==> config.mk <==
export PLATFORM = asap7
export DESIGN_NAME = reg_file_mp
export DESIGN_NICKNAME = d
export VERILOG_FILES = /design/src/rtl/reg_file_mp_pkg.sv /design/src/rtl/reg_wr_ext.sv /design/src/rtl/reg_file_mp.sv
export SDC_FILE = /design/constraint.sdc
export NUM_CORES = 2
export LEC_CHECK = 0
export ABC_AREA = 1
export BUFFER_PORTS_ARGS = -buffer_cell BUFx2_ASAP7_75t_R
export CORE_MARGIN = 1
export CORE_UTILIZATION = 62
export CORNER = WC
export CTS_CLUSTER_DIAMETER = 40
export DETAILED_ROUTE_END_ITERATION = 8
export PLACE_DENSITY = 0.81
export SLEW_MARGIN = 20
export SYNTH_ARGS = -nofsm -noshare
export SYNTH_HDL_FRONTEND = slang
export SYNTH_SLANG_ARGS = --single-unit
==> constraint.sdc <==
# times in ps, capacitances in fF
create_clock -name clk -period 6630 [get_ports clk]
set_clock_uncertainty 20 [all_clocks]
set_input_delay 331.5 -clock clk [delete_from_list [all_inputs] [get_ports clk]]
set_output_delay 331.5 -clock clk [all_outputs]
set_load 0.5 [all_outputs]
==> src/rtl/reg_file_mp_pkg.sv <==
// Shared constants for the multi-port register file: write-extension modes
// and default geometry.
package reg_file_mp_pkg;

  localparam int DEF_WIDTH    = 32;
  localparam int DEF_NUM_REGS = 32;

  localparam logic [2:0] WR_WORD   = 3'd0;
  localparam logic [2:0] WR_HALF_Z = 3'd1;
  localparam logic [2:0] WR_BYTE_Z = 3'd2;
  localparam logic [2:0] WR_HALF_S = 3'd3;
  localparam logic [2:0] WR_BYTE_S = 3'd4;

endpackage

==> src/rtl/reg_wr_ext.sv <==
// Combinational write-data extender. Shared by the array write and the
// read bypass so both always see the same extended value.
module reg_wr_ext
  import reg_file_mp_pkg::*;
#(
  parameter int WIDTH = DEF_WIDTH
) (
  input  logic [WIDTH-1:0] wr_data_i,
  input  logic [2:0]       wr_mode_i,
  output logic [WIDTH-1:0] ext_data_o,
  output logic             mode_ok_o
);

  always_comb begin
    ext_data_o = '0;
    mode_ok_o  = 1'b1;
    case (wr_mode_i)
      WR_WORD:   ext_data_o = wr_data_i;
      WR_HALF_Z: ext_data_o = WIDTH'(wr_data_i[15:0]);
      WR_BYTE_Z: ext_data_o = WIDTH'(wr_data_i[7:0]);
      // Size cast of a signed operand replicates its top bit.
      WR_HALF_S: ext_data_o = WIDTH'($signed(wr_data_i[15:0]));
      WR_BYTE_S: ext_data_o = WIDTH'($signed(wr_data_i[7:0]));
      default:   mode_ok_o  = 1'b0;
    endcase
  end

endmodule

==> src/rtl/reg_file_mp.sv <==
// Multi-port integer register file with registered reads, write-to-read
// bypass, extending partial writes and a per-register busy scoreboard.
module reg_file_mp
  import reg_file_mp_pkg::*;
#(
  parameter int WIDTH    = DEF_WIDTH,
  parameter int NUM_REGS = DEF_NUM_REGS,
  parameter int ADDR_LEN = $clog2(NUM_REGS),
  parameter int NUM_RD   = 2
) (
  input  logic                       clk,
  input  logic                       rst,
  input  logic [NUM_RD-1:0]          rd_en,
  input  logic [NUM_RD*ADDR_LEN-1:0] rd_addr,
  output logic [NUM_RD*WIDTH-1:0]    rd_data,
  output logic [NUM_RD-1:0]          rd_valid,
  output logic [NUM_RD-1:0]          rd_busy,
  input  logic                       wr_en,
  input  logic [ADDR_LEN-1:0]        wr_addr,
  input  logic [WIDTH-1:0]           wr_data,
  input  logic [2:0]                 wr_mode,
  output logic                       wr_err,
  input  logic                       rsv_en,
  input  logic [ADDR_LEN-1:0]        rsv_addr
);

  // Read handshake: there is no ready. Every rd_en[i] sampled at an edge is
  // accepted and answered by rd_valid[i] for exactly one cycle after it.

  logic [WIDTH-1:0]        regs_q [NUM_REGS];
  logic [NUM_REGS-1:0]     busy_q, busy_d;
  logic [NUM_RD*WIDTH-1:0] rd_data_q, rd_data_d;
  logic [NUM_RD-1:0]       rd_busy_q, rd_busy_d;
  logic [NUM_RD-1:0]       rd_valid_q;
  logic                    wr_err_q;

  logic [WIDTH-1:0]    ext_data;
  logic                mode_ok;
  logic                wr_legal;
  logic                wr_do;
  logic [ADDR_LEN-1:0] rd_addr_w [NUM_RD];

  reg_wr_ext #(.WIDTH(WIDTH)) u_ext (
    .wr_data_i  (wr_data),
    .wr_mode_i  (wr_mode),
    .ext_data_o (ext_data),
    .mode_ok_o  (mode_ok)
  );

  assign wr_legal = wr_en & mode_ok;
  assign wr_do    = wr_legal & (wr_addr != '0);

  for (genvar g = 0; g < NUM_RD; g++) begin : g_addr
    assign rd_addr_w[g] = rd_addr[g*ADDR_LEN +: ADDR_LEN];
  end

  // Reserve is applied after the clear: a same-edge reserve marks a younger
  // producer and must win over the completing write.
  always_comb begin
    busy_d = busy_q;
    if (wr_legal) busy_d[wr_addr] = 1'b0;
    if (rsv_en)   busy_d[rsv_addr] = 1'b1;
    busy_d[0] = 1'b0;
  end

  always_comb begin
    rd_data_d = rd_data_q;
    rd_busy_d = rd_busy_q;
    for (int i = 0; i < NUM_RD; i++) begin
      if (rd_en[i]) begin
        if (rd_addr_w[i] == '0) begin
          rd_data_d[i*WIDTH +: WIDTH] = '0;
          rd_busy_d[i]                = 1'b0;
        end else begin
          if (wr_do && (wr_addr == rd_addr_w[i]))
            rd_data_d[i*WIDTH +: WIDTH] = ext_data;
          else
            rd_data_d[i*WIDTH +: WIDTH] = regs_q[rd_addr_w[i]];
          rd_busy_d[i] = busy_q[rd_addr_w[i]] &
                         ~(wr_legal && (wr_addr == rd_addr_w[i]));
        end
      end
    end
  end

  always_ff @(posedge clk or posedge rst) begin
    if (rst) begin
      for (int r = 0; r < NUM_REGS; r++) regs_q[r] <= '0;
    end else if (wr_do) begin
      regs_q[wr_addr] <= ext_data;
    end
  end

  always_ff @(posedge clk or posedge rst) begin
    if (rst) begin
      busy_q     <= '0;
      rd_data_q  <= '0;
      rd_busy_q  <= '0;
      rd_valid_q <= '0;
      wr_err_q   <= 1'b0;
    end else begin
      busy_q     <= busy_d;
      rd_data_q  <= rd_data_d;
      rd_busy_q  <= rd_busy_d;
      rd_valid_q <= rd_en;
      wr_err_q   <= wr_en & ~mode_ok;
    end
  end

  assign rd_data  = rd_data_q;
  assign rd_busy  = rd_busy_q;
  assign rd_valid = rd_valid_q;
  assign wr_err   = wr_err_q;

endmodule

==> asap7_excerpts/config.mk <==
# Some lines of asap7/config.mk
# A value set with ?= is a default, which the design's own settings replace.
export DONT_USE_CELLS          = *x1p*_ASAP7* *xp*_ASAP7*
export DONT_USE_CELLS          += SDF* ICG*
export IO_PLACER_H             ?= M4
export IO_PLACER_V             ?= M5
export MIN_ROUTING_LAYER       ?= M2
export MIN_CLK_ROUTING_LAYER   ?= M4
export MAX_ROUTING_LAYER       ?= M7
==> asap7_excerpts/tech.lef <==
# Some lines of asap7/lef/asap7_tech_1x_201209.lef
LAYER M2
  TYPE ROUTING ;
  DIRECTION HORIZONTAL ;
  WIDTH 0.018 ;
  PITCH 0.045 0.036 ;
END M2
LAYER M3
  TYPE ROUTING ;
  DIRECTION VERTICAL ;
  PITCH 0.036 ;
  WIDTH 0.018 ;
END M3
LAYER M4
  TYPE ROUTING ;
  DIRECTION HORIZONTAL ;
  PITCH 0.048 ;
  WIDTH 0.024 ;
END M4
LAYER M5
  TYPE ROUTING ;
  DIRECTION VERTICAL ;
  PITCH 0.048 ;
  WIDTH 0.024 ;
END M5
LAYER M6
  TYPE ROUTING ;
  DIRECTION HORIZONTAL ;
  PITCH 0.064 ;
  WIDTH 0.032 ;
END M6
LAYER M7
  TYPE ROUTING ;
  DIRECTION VERTICAL ;
  PITCH 0.064 ;
  WIDTH 0.032 ;
  TYPE ROUTING ;
  DIRECTION VERTICAL ;
END M7
# Some lines of asap7/lef/asap7sc7p5t_28_R_1x_220121a.lef
SITE asap7sc7p5t
  CLASS CORE ;
  SIZE 0.054 BY 0.270 ;
END asap7sc7p5t
==> asap7_excerpts/setRC.tcl <==
# Some lines of asap7/setRC.tcl
# kohm/um and fF/um, for estimates until the routed wires are extracted.
set_layer_rc -layer M2 -resistance 4.62311E-02 -capacitance 1.84542E-01
set_layer_rc -layer M3 -resistance 3.63251E-02 -capacitance 1.53955E-01
set_layer_rc -layer M4 -resistance 2.03083E-02 -capacitance 1.89434E-01
set_layer_rc -layer M5 -resistance 1.93005E-02 -capacitance 1.71593E-01
set_layer_rc -layer M6 -resistance 1.18619E-02 -capacitance 1.76146E-01
set_layer_rc -layer M7 -resistance 1.25311E-02 -capacitance 1.47030E-01
set_wire_rc -signal -resistance 3.23151E-02 -capacitance 1.73323E-01
set_wire_rc -clock -resistance 5.13971E-02 -capacitance 1.44549E-01
==> asap7_excerpts/cells.lib <==
/* An excerpt, not the whole library; the values are those that the flow read. Cells: for some kinds
   of gate, the type with the most instances after synthesis. Some cells of the worst setup path
   after synthesis are included. Some of that path's arcs have their delay table, in full. All files
   have the units and conditions of the first. Everything else is left out. */
/* asap7/lib/NLDM/asap7sc7p5t_AO_RVT_SS_nldm_211120.lib.gz */
library (asap7sc7p5t_AO_RVT_SS_nldm_211120) {
  delay_model : table_lookup;
  capacitive_load_unit (1,ff);
  leakage_power_unit : "1pW";
  time_unit : "1ps";
  voltage_unit : "1V";
  nom_temperature : 100;
  nom_voltage : 0.63;
  operating_conditions (PVT_0P63V_100C) {
    process : 1;
    temperature : 100;
    voltage : 0.63;
  }
  cell (AO21x1_ASAP7_75t_R) {
    area : 0.08748;
    leakage_power () {
      value : 1595.57;
    }
    pin (Y) {
      direction : output;
      function : "(A1 * A2) + (B)";
    }
    pin (A1) {
      direction : input;
      capacitance : 0.514506;
    }
    pin (A2) {
      direction : input;
      capacitance : 0.528252;
    }
    pin (B) {
      direction : input;
      capacitance : 0.529141;
    }
  }
}
/* asap7/lib/NLDM/asap7sc7p5t_INVBUF_RVT_SS_nldm_220122.lib.gz */
library (asap7sc7p5t_INVBUF_RVT_SS_nldm_211120) {
  lu_table_template (delay_template_7x7_x1) {
    variable_1 : input_net_transition;
    variable_2 : total_output_net_capacitance;
  }
  cell (BUFx3_ASAP7_75t_R) {
    area : 0.08748;
    pin (Y) {
      direction : output;
      function : "A";
      timing () {
        related_pin : "A";
        timing_sense : positive_unate;
        timing_type : combinational;
        cell_rise (delay_template_7x7_x1) {
          index_1 ("5, 10, 20, 40, 80, 160, 320");
          index_2 ("1.44, 2.88, 5.76, 11.52, 23.04, 46.08, 92.16");
          values ( \
            "21.6123, 25.3873, 32.0785, 44.7256, 69.5331, 118.873, 217.384", \
            "23.3848, 27.1437, 33.8478, 46.5008, 71.3093, 120.657, 219.173", \
            "27.1431, 30.8771, 37.5719, 50.2205, 75.0318, 124.384, 222.905", \
            "33.8486, 37.6256, 44.2903, 56.9299, 81.7746, 131.14, 229.669", \
            "43.5504, 47.4832, 54.324, 67.0602, 91.8163, 141.166, 239.709", \
            "57.0291, 61.3566, 68.4197, 81.1013, 105.991, 155.123, 253.688", \
            "75.1665, 80.082, 87.7301, 100.672, 125.284, 174.562, 273.628" \
          );
        }
      }
    }
    pin (A) {
      direction : input;
      capacitance : 0.587707;
    }
  }
  cell (INVx1_ASAP7_75t_R) {
    area : 0.04374;
    pin (Y) {
      direction : output;
      function : "!A";
      timing () {
        related_pin : "A";
        timing_sense : negative_unate;
        timing_type : combinational;
        cell_fall (delay_template_7x7_x1) {
          index_1 ("5, 10, 20, 40, 80, 160, 320");
          index_2 ("0.72, 1.44, 2.88, 5.76, 11.52, 23.04, 46.08");
          values ( \
            "8.10077, 11.6397, 18.61, 32.5206, 60.4052, 116.053, 227.272", \
            "10.0385, 13.475, 20.5114, 34.4091, 62.2385, 117.783, 229.035", \
            "13.3213, 17.2632, 24.2587, 38.2193, 66.037, 121.527, 232.688", \
            "17.9629, 23.5335, 31.9242, 45.8725, 73.6283, 129.002, 240.03", \
            "24.2246, 32.2549, 44.0278, 61.344, 89.3587, 144.255, 254.776", \
            "32.7812, 43.8698, 60.0924, 84.6722, 119.795, 176.055, 286.655", \
            "43.8774, 59.4999, 82.2933, 116.631, 166.354, 236.966, 349.355" \
          );
        }
      }
    }
    pin (A) {
      direction : input;
      capacitance : 0.578766;
    }
  }
}
/* asap7/lib/NLDM/asap7sc7p5t_OA_RVT_SS_nldm_211120.lib.gz */
library (asap7sc7p5t_OA_RVT_SS_nldm_211120) {
  cell (OAI21x1_ASAP7_75t_R) {
    area : 0.11664;
    leakage_power () {
      value : 1909.21;
    }
    pin (Y) {
      direction : output;
      function : "(!A1 * !A2) + (!B)";
    }
    pin (A1) {
      direction : input;
      capacitance : 1.02824;
    }
    pin (A2) {
      direction : input;
      capacitance : 0.874367;
    }
    pin (B) {
      direction : input;
      capacitance : 1.16756;
    }
  }
}
/* asap7/lib/NLDM/asap7sc7p5t_SEQ_RVT_SS_nldm_220123.lib */
library (asap7sc7p5t_SEQ_RVT_SS_nldm_220123) {
  cell (DFFASRHQNx1_ASAP7_75t_R) {
    area : 0.37908;
    leakage_power () {
      value : 4004.39;
    }
    pin (QN) {
      direction : output;
      function : "IQN";
    }
    pin (CLK) {
      direction : input;
      capacitance : 0.433982;
    }
    pin (D) {
      direction : input;
      capacitance : 0.527811;
    }
    pin (RESETN) {
      direction : input;
      capacitance : 0.704025;
    }
    pin (SETN) {
      direction : input;
      capacitance : 1.02641;
    }
    ff (IQN,IQNN) {
      clear : "!SETN";
      clocked_on : "CLK";
      next_state : "!D";
      preset : "!RESETN";
    }
  }
}
/* asap7/lib/NLDM/asap7sc7p5t_SIMPLE_RVT_SS_nldm_211120.lib.gz */
library (asap7sc7p5t_SIMPLE_RVT_SS_nldm_211120) {
  cell (NAND2x1_ASAP7_75t_R) {
    area : 0.08748;
    leakage_power () {
      value : 1019.9;
    }
    pin (Y) {
      direction : output;
      function : "(!A) + (!B)";
    }
    pin (A) {
      direction : input;
      capacitance : 0.924899;
    }
    pin (B) {
      direction : input;
      capacitance : 0.924444;
    }
  }
  cell (NOR2x1_ASAP7_75t_R) {
    area : 0.08748;
    leakage_power () {
      value : 1352.53;
    }
    pin (Y) {
      direction : output;
      function : "(!A * !B)";
    }
    pin (A) {
      direction : input;
      capacitance : 0.940205;
    }
    pin (B) {
      direction : input;
      capacitance : 0.955654;
    }
  }
}
# Word-level counts from Yosys, hierarchy flattened
# Index checks and enable logic that the tools add are counted.
[totals]
regBits = 1124
word_cells = 108
[classes]
n_lt_le_gt_ge = 10
eq_ne = 6
mux = 27
bitwise = 14
n_reduce_logical = 12
[ops]
columns = ["cell", "count"]
rows = [
  ["1024-bit bitwise mux", 1],
  ["32-bit two-way mux", 11],
  ["32-bit binary-select mux with 5-bit select", 2],
  ["32-bit demux with 5-bit select", 1],
  ["32-bit case mux with 5 select lines", 1],
  ["32-bit bitwise AND", 1],
  ["32-bit inverter", 1],
  ["32-bit OR", 1],
  ["5-bit by 6-bit less-than comparator with 1-bit output (second input constant)", 4],
  ["6-bit greater-or-equal comparator (second input constant)", 3],
  ["5-bit inverter with 6-bit output", 3],
  ["1-bit binary-select mux with 5-bit select", 2],
  ["1-bit demux with 5-bit select", 2],
  ["5-bit equality test", 2],
  ["5-bit by 1-bit greater-or-equal comparator with 1-bit output (second input constant)", 2],
  ["5-bit zero test", 2],
  ["1-bit logical AND", 7],
  ["1-bit two-way mux", 7],
  ["3-bit by 2-bit equality test with 1-bit output (second input constant)", 2],
  ["6-bit by 1-bit less-than comparator with 1-bit output (second input constant)", 1],
  ["1-bit bitwise AND", 5],
  ["5-bit nonzero test", 1],
  ["5-bit OR reduction", 1],
  ["3-bit by 1-bit equality test with 1-bit output (second input constant)", 1],
  ["other kinds (3)", 5],
]

# Depth between registers and ports, before layout
[depth]
word_depth = 9
depth_mapped = 12
depth_no_buf = 10

# Hierarchy
# From an unflattened synthesis, not the netlist that was laid out.
[unflattened]
hier_cells = 8361
area_unflattened_um2 = 1077.856
[modules_own_cells]
columns = ["module", "instances", "cells_per_inst", "area_per_inst_um2", "seq_area_each_um2"]
rows = [
  ["reg_file_mp", 1, 8287, 1069.516, 413.955],
  ["reg_wr_ext", 1, 74, 8.340, 0.000],
]

# Least setup slack after synthesis
# No wires, ideal clock.
[synth_timing]
path_kind = "input to register"
startpoint = "in rd_addr[1]"
endpoint = "reg rd_data_q[9], in the netlist rd_data[9]"
setup_time_ps = 36.4
arrival_time_ps = 675.0
path_slack_ps = 5898.6
stages = 12
path_cell_list = "BUFx3 > INVx1 > BUFx2 > BUFx3 > BUFx3 > AOI21x1 > OAI21x1 > AOI21x1 > NOR3x1 > OAI21x1 > NOR2x1 > OAI21x1"
[synth_between]
elab_chain_cells = 6
word_cells_on_any_way = 9
classes_between = "1 x eq/ne; 5 x mux; 1 x bitwise; 2 x reduce/logical"
[synth_rtl]
columns = ["item", "line_no", "rtl"]
rows = [
  ["from (decl)", "reg_file_mp.sv:14", "input logic [NUM_RD*ADDR_LEN-1:0] rd_addr,"],
  ["5-bit inverter with 6-bit output (implied by the code)", "reg_file_mp.sv:78", "rd_data_d[i*WIDTH +: WIDTH] = regs_q[rd_addr_w[i]];"],
  ["32-bit binary-select mux with 5-bit select", "reg_file_mp.sv:78", ""],
  ["32-bit two-way mux (implied by the code) (2 in a row)", "reg_file_mp.sv:78", ""],
  ["32-bit two-way mux", "reg_file_mp.sv:75", "if (wr_do && (wr_addr == rd_addr_w[i]))"],
  ["32-bit two-way mux (*)", "reg_file_mp.sv:71", "if (rd_addr_w[i] == '0) begin"],
  ["to (signal assigned)", "reg_file_mp.sv:103", "rd_data_q <= rd_data_d;"],
  ["to (decl)", "reg_file_mp.sv:32", "logic [NUM_RD*WIDTH-1:0] rd_data_q, rd_data_d;"],
]
# Every way passes the cells marked *; elsewhere a longest branch is shown, timed or not. The select of a mux whose other input is x is not followed.
# A chain may end at the register's enable or synchronous reset.

# Use of the excerpt's cells after synthesis
[synth_cell_usage]
columns = ["cell_type", "count", "total_area_um2"]
rows = [
  ["NOR2x1", 1250, 109.350],
  ["AO21x1", 1110, 97.103],
  ["DFFASRHQNx1", 1092, 413.955],
  ["NAND2x1", 1083, 94.741],
  ["OAI21x1", 878, 102.410],
  ["INVx1", 851, 37.223],
  ["BUFx3", 143, 12.510],
  ["other types (27)", 2253, 236.663],
  ["all cells", 8660, 1103.954],
]

# Worst setup path after synthesis, arc by arc
# No wires, ideal clock.
[synth_launch]
path_kind = "input to register"
port_arrival_ps = 331.5
[synth_arcs]
columns = ["cell_type", "pins", "edges", "input_transition_ps", "fanout", "load_cap_fF", "cell_delay_ps", "t_out_ps"]
rows = [
  ["BUFx3", "A to Y", "rise to rise", 0.0, 6, 3.99, 26.2, 357.7],
  ["INVx1", "A to Y", "rise to fall", 25.3, 2, 1.43, 18.9, 376.6],
  ["BUFx2", "A to Y", "fall to fall", 20.3, 10, 5.15, 43.9, 420.5],
  ["BUFx3", "A to Y", "fall to fall", 32.6, 10, 5.55, 43.1, 463.6],
  ["BUFx3", "A to Y", "fall to fall", 26.0, 10, 11.26, 50.8, 514.4],
  ["AOI21x1", "B to Y", "fall to rise", 44.0, 1, 1.17, 28.9, 543.3],
  ["OAI21x1", "B to Y", "rise to fall", 35.1, 1, 0.88, 21.0, 564.3],
  ["AOI21x1", "A2 to Y", "fall to rise", 25.4, 1, 1.24, 23.4, 587.6],
  ["NOR3x1", "A to Y", "rise to fall", 34.8, 1, 1.02, 23.2, 610.9],
  ["OAI21x1", "A1 to Y", "fall to rise", 40.8, 1, 0.96, 26.9, 637.7],
  ["NOR2x1", "B to Y", "rise to fall", 32.5, 1, 0.87, 19.7, 657.4],
  ["OAI21x1", "A2 to Y", "fall to rise", 19.8, 1, 0.53, 17.6, 675.0],
]
[synth_path_end]
arrival_time_ps = 675.0
required_ps = 6573.6
path_slack_ps = 5898.6

==> results by group <==
Final layout
  • Share of cells above drive strength 1: 0.108
  • # diodes: 0
  • Layout area overhead: 5.86%
  • Non-Filler Instances: 9867
  • Core Util, Final: 0.663
  • Nets: 9498

Timing
  • Max-Slew Margin vs Limit: 0.0406
  • Final setup vio count: 0
  • Fin crit share: 0.148
  • Final Slew Violations: 0
  • Worst slew pin tran: 307 ps
  • Fin Setup TNS: 0 ps
  • RSZ-0062 raised after global routing: no
  • Min Tclk post-route: 978 ps
  • Fin. Hold Viols: 0
  • Max Clk Rate: 1020 MHz

Die
  • Row count: 155
  • Ports: 130
  • Die outline area: 1950 sq um
  • Initial Util: 0.626
  • Core area: 1760 sq um
  • Die height: 44.2 um
  • Die width: 44.2 um

Global route
  • Largest net degree at the start of global routing: 78
  • First-pass GRT wire length: 47.2 mm
  • Grt ovf: 0
  • Vias in the first global route: 74000
  • Total track usage: 0.200

Synth
  • YS warnings: 1
  • Fraction of registers with async set/reset: 1.00
  • Register area share after synthesis: 0.375
  • Synth Instances: 8660
  • Yosys top cell area share: 0.375
  • Top FF cell, synth: DFFASRHQNx1
  • #FFs+latches synth: 1092
  • Synth Cell Area: 1100 sq um
  • Top post-synthesis cells by area: DFFASRHQNx1 37%, NOR2x1 9.9%, OAI21x1 9.3%, AOI21x1 8.8%, AO21x1 8.8%
  • Synth unique cells: 34
  • Top cells by count, synth: 1250 x NOR2x1, 1110 x AO21x1, 1092 x DFFASRHQNx1, 1083 x NAND2x1, 878 x OAI21x1
  • Mean post-synth cell area: 0.127 sq um
  • Cell taking the most area after synthesis: DFFASRHQNx1
  • Dominant cell by count in the synthesized netlist: NOR2x1

Pwr
  • Sw Share: 0.357
  • Combinational power share: 0.311
  • Power Total: 0.413 mW
  • P_leak: 10800 nW
  • Pint: 0.255 mW
  • Pwr dens: 353 nW/um^2
  • Seq pwr share: 0.406
  • Peak supply drop: 0.272 mV
  • Clock power share: 0.282
  • Net Switching: 0.147 mW

Clock network
  • Root buffer cell: BUFx8
  • # resized after CTS: 0
  • Clk buf depth: 3
  • CTS Buf Count: 61
  • Clock sinks: 1092
  • Post-cts hold buffer count: 0
  • Post-CTS Setup Bufs: 0
  • Worst-path clk slew: 25 ps
  • H-tree levels: 2
  • TritonCTS clock tree: built
  • Worst-skew pair later-pin latency: 173 ps

Worst setup path
  • Startpoint Class: primary input
  • Critical path data arrival time: 1143 ps
  • Most frequent cell on the critical path: BUFx5
  • Critical path cell sequence: BUFx2, INVx4, BUFx5, BUFx5, BUFx5, BUFx5
  • CP peak stage delay: 148 ps
  • Critical Path Slowest Stage Cell: BUFx5
  • WP data required: 6795 ps
  • Crit Path Class: in2async
  • Critical path capture point type: asynchronous set/reset pin
  • Crit path max fanout: 68

Placed design
  • I/O Buffers: 129
  • Placed insts: 9733
  • HPWL after DPL: 20.5 mm
  • RePlAce Congestion: 0.625

Drt
  • Drt initial violations: 2169
  • First drt pass iteration count: 8
  • Post-DRT Antenna Nets: 0
  • Overall routed net length: 33.2 mm
  • DR vias: 85400
  • Vias per inst: 8.65
  • Drc violations: 0
  • Wire per inst: 3.37 um

Run
  • Max-cap violation count: 0

Outcome
  • Status: complete, no violations

Min path
  • Worst hold path type: reg2reg
[cell families (layout without fill, tap and decap cells)]
logic type | count (synthesis) | count (layout) | share of synthesized area
and+or+nand+nor | 2602 | 2602 | 0.215
other | 1 | 1092 | 0.0000396
buffers and inverters | 1617 | 1345 | 0.0884
DFF | 1092 | 1092 | 0.375
AOI/OAI and AO/OA | 3338 | 3338 | 0.320
xor gates and xnor gates | 10 | 10 | 0.00145
[metrics by stage]
step | hold slack (ps) | setup WS (ps) | instance area, sq um
2_1_floorplan | 62.1 | 880 | 1150
3_3_place_gp | 65.6 | 5547 | 1130
3_5_place_dp | 68.0 | 5539 | 1140
4_1_cts | 67.8 | 5713 | 1160
5_1_grt | 69.8 | 5653 | 1170
6_report | 68.0 | 5652 | 1170
[cells in the final DEF (no fill, tap or decap), types with 35 or more instances in the layout]
master and count:
BUFx2 210, NAND2x1 1083, OAI21x1 878, NOR2x1 1250, DFFASRHQNx1 1092, AND2x2 57
OR3x1 62, AOI21x1 833, BUFx3 35, TIEHIx1 1092, INVx1 835, AO21x1 1108
OA21x2 433, NOR3x1 88, BUFx16f 72, BUFx5 80
[path summary, 6_finish.rpt]
check                                              from                       to  slack [ps]  cells past startpoint
worst min-delay path            regs_q[784]$_DFFE_PP0P_  regs_q[784]$_DFFE_PP0P_          68                      1
worst max-delay path                                rst  regs_q[121]$_DFFE_PP0P_        5652                      6
worst max register to register  regs_q[383]$_DFFE_PP0P_  rd_data[63]$_DFFE_PP0P_        6212                      9
worst min register to register  regs_q[784]$_DFFE_PP0P_  regs_q[784]$_DFFE_PP0P_          68                      1
max in group clk                             rd_addr[1]  rd_data[10]$_DFFE_PP0P_        5668                     11
min in group asynchronous                           rst  regs_q[411]$_DFFE_PP0P_         178                      2
[metal layers]
| layer | vias up | global-route usage | routed length (um) |
|---|---|---|---|
| M7 | - | 0.00223 | 36 |
| M6 | 9 | 0.00380 | 103 |
| M5 | 45 | 0.0571 | 1550 |
| M4 | 925 | 0.0711 | 6700 |
| M3 | 9300 | 0.414 | 16300 |
| M2 | 46600 | 0.436 | 8480 |
| M1 | 28500 | - | - |
[sequential cells by signal, summed over array words and instances, names as in the netlist]
name,count
rd_data,64
wr_err,1
busy_q,31
rd_valid,2
rd_busy,2
regs_q,992
[worst max-delay path: cells and delay by family]
| family | cells | cell delay [ps] |
|---|---|---|
| buf+inv | 6 | 665 |
[power groups by stage]
| stage | Combinational, mW | Clock [mW] | Sequential, mW |
|---|---|---|---|
| floorplan | 0.109 | 0 | 0.174 |
| global placement | 0.123 | 0 | 0.169 |
| detailed placement | 0.125 | 0 | 0.170 |
| CTS | 0.126 | 0.115 | 0.167 |
| global route | 0.133 | 0.120 | 0.169 |
| finish | 0.128 | 0.117 | 0.168 |
[final cells by class]
class / count / area, sq um
Tie cell: 1092 / 47.8
Tap cell: 388 / 11.3
Inverter: 869 / 38.9
Clock buffer: 97 / 24.3
Fill cell: 9028 / 594
Sequential cell: 1092 / 414
Timing Repair Buffer: 371 / 39.0
Multi-Input combinational cell: 5950 / 592
Clock inverter: 8 / 0.933
Power figures use the tool's default switching activity.
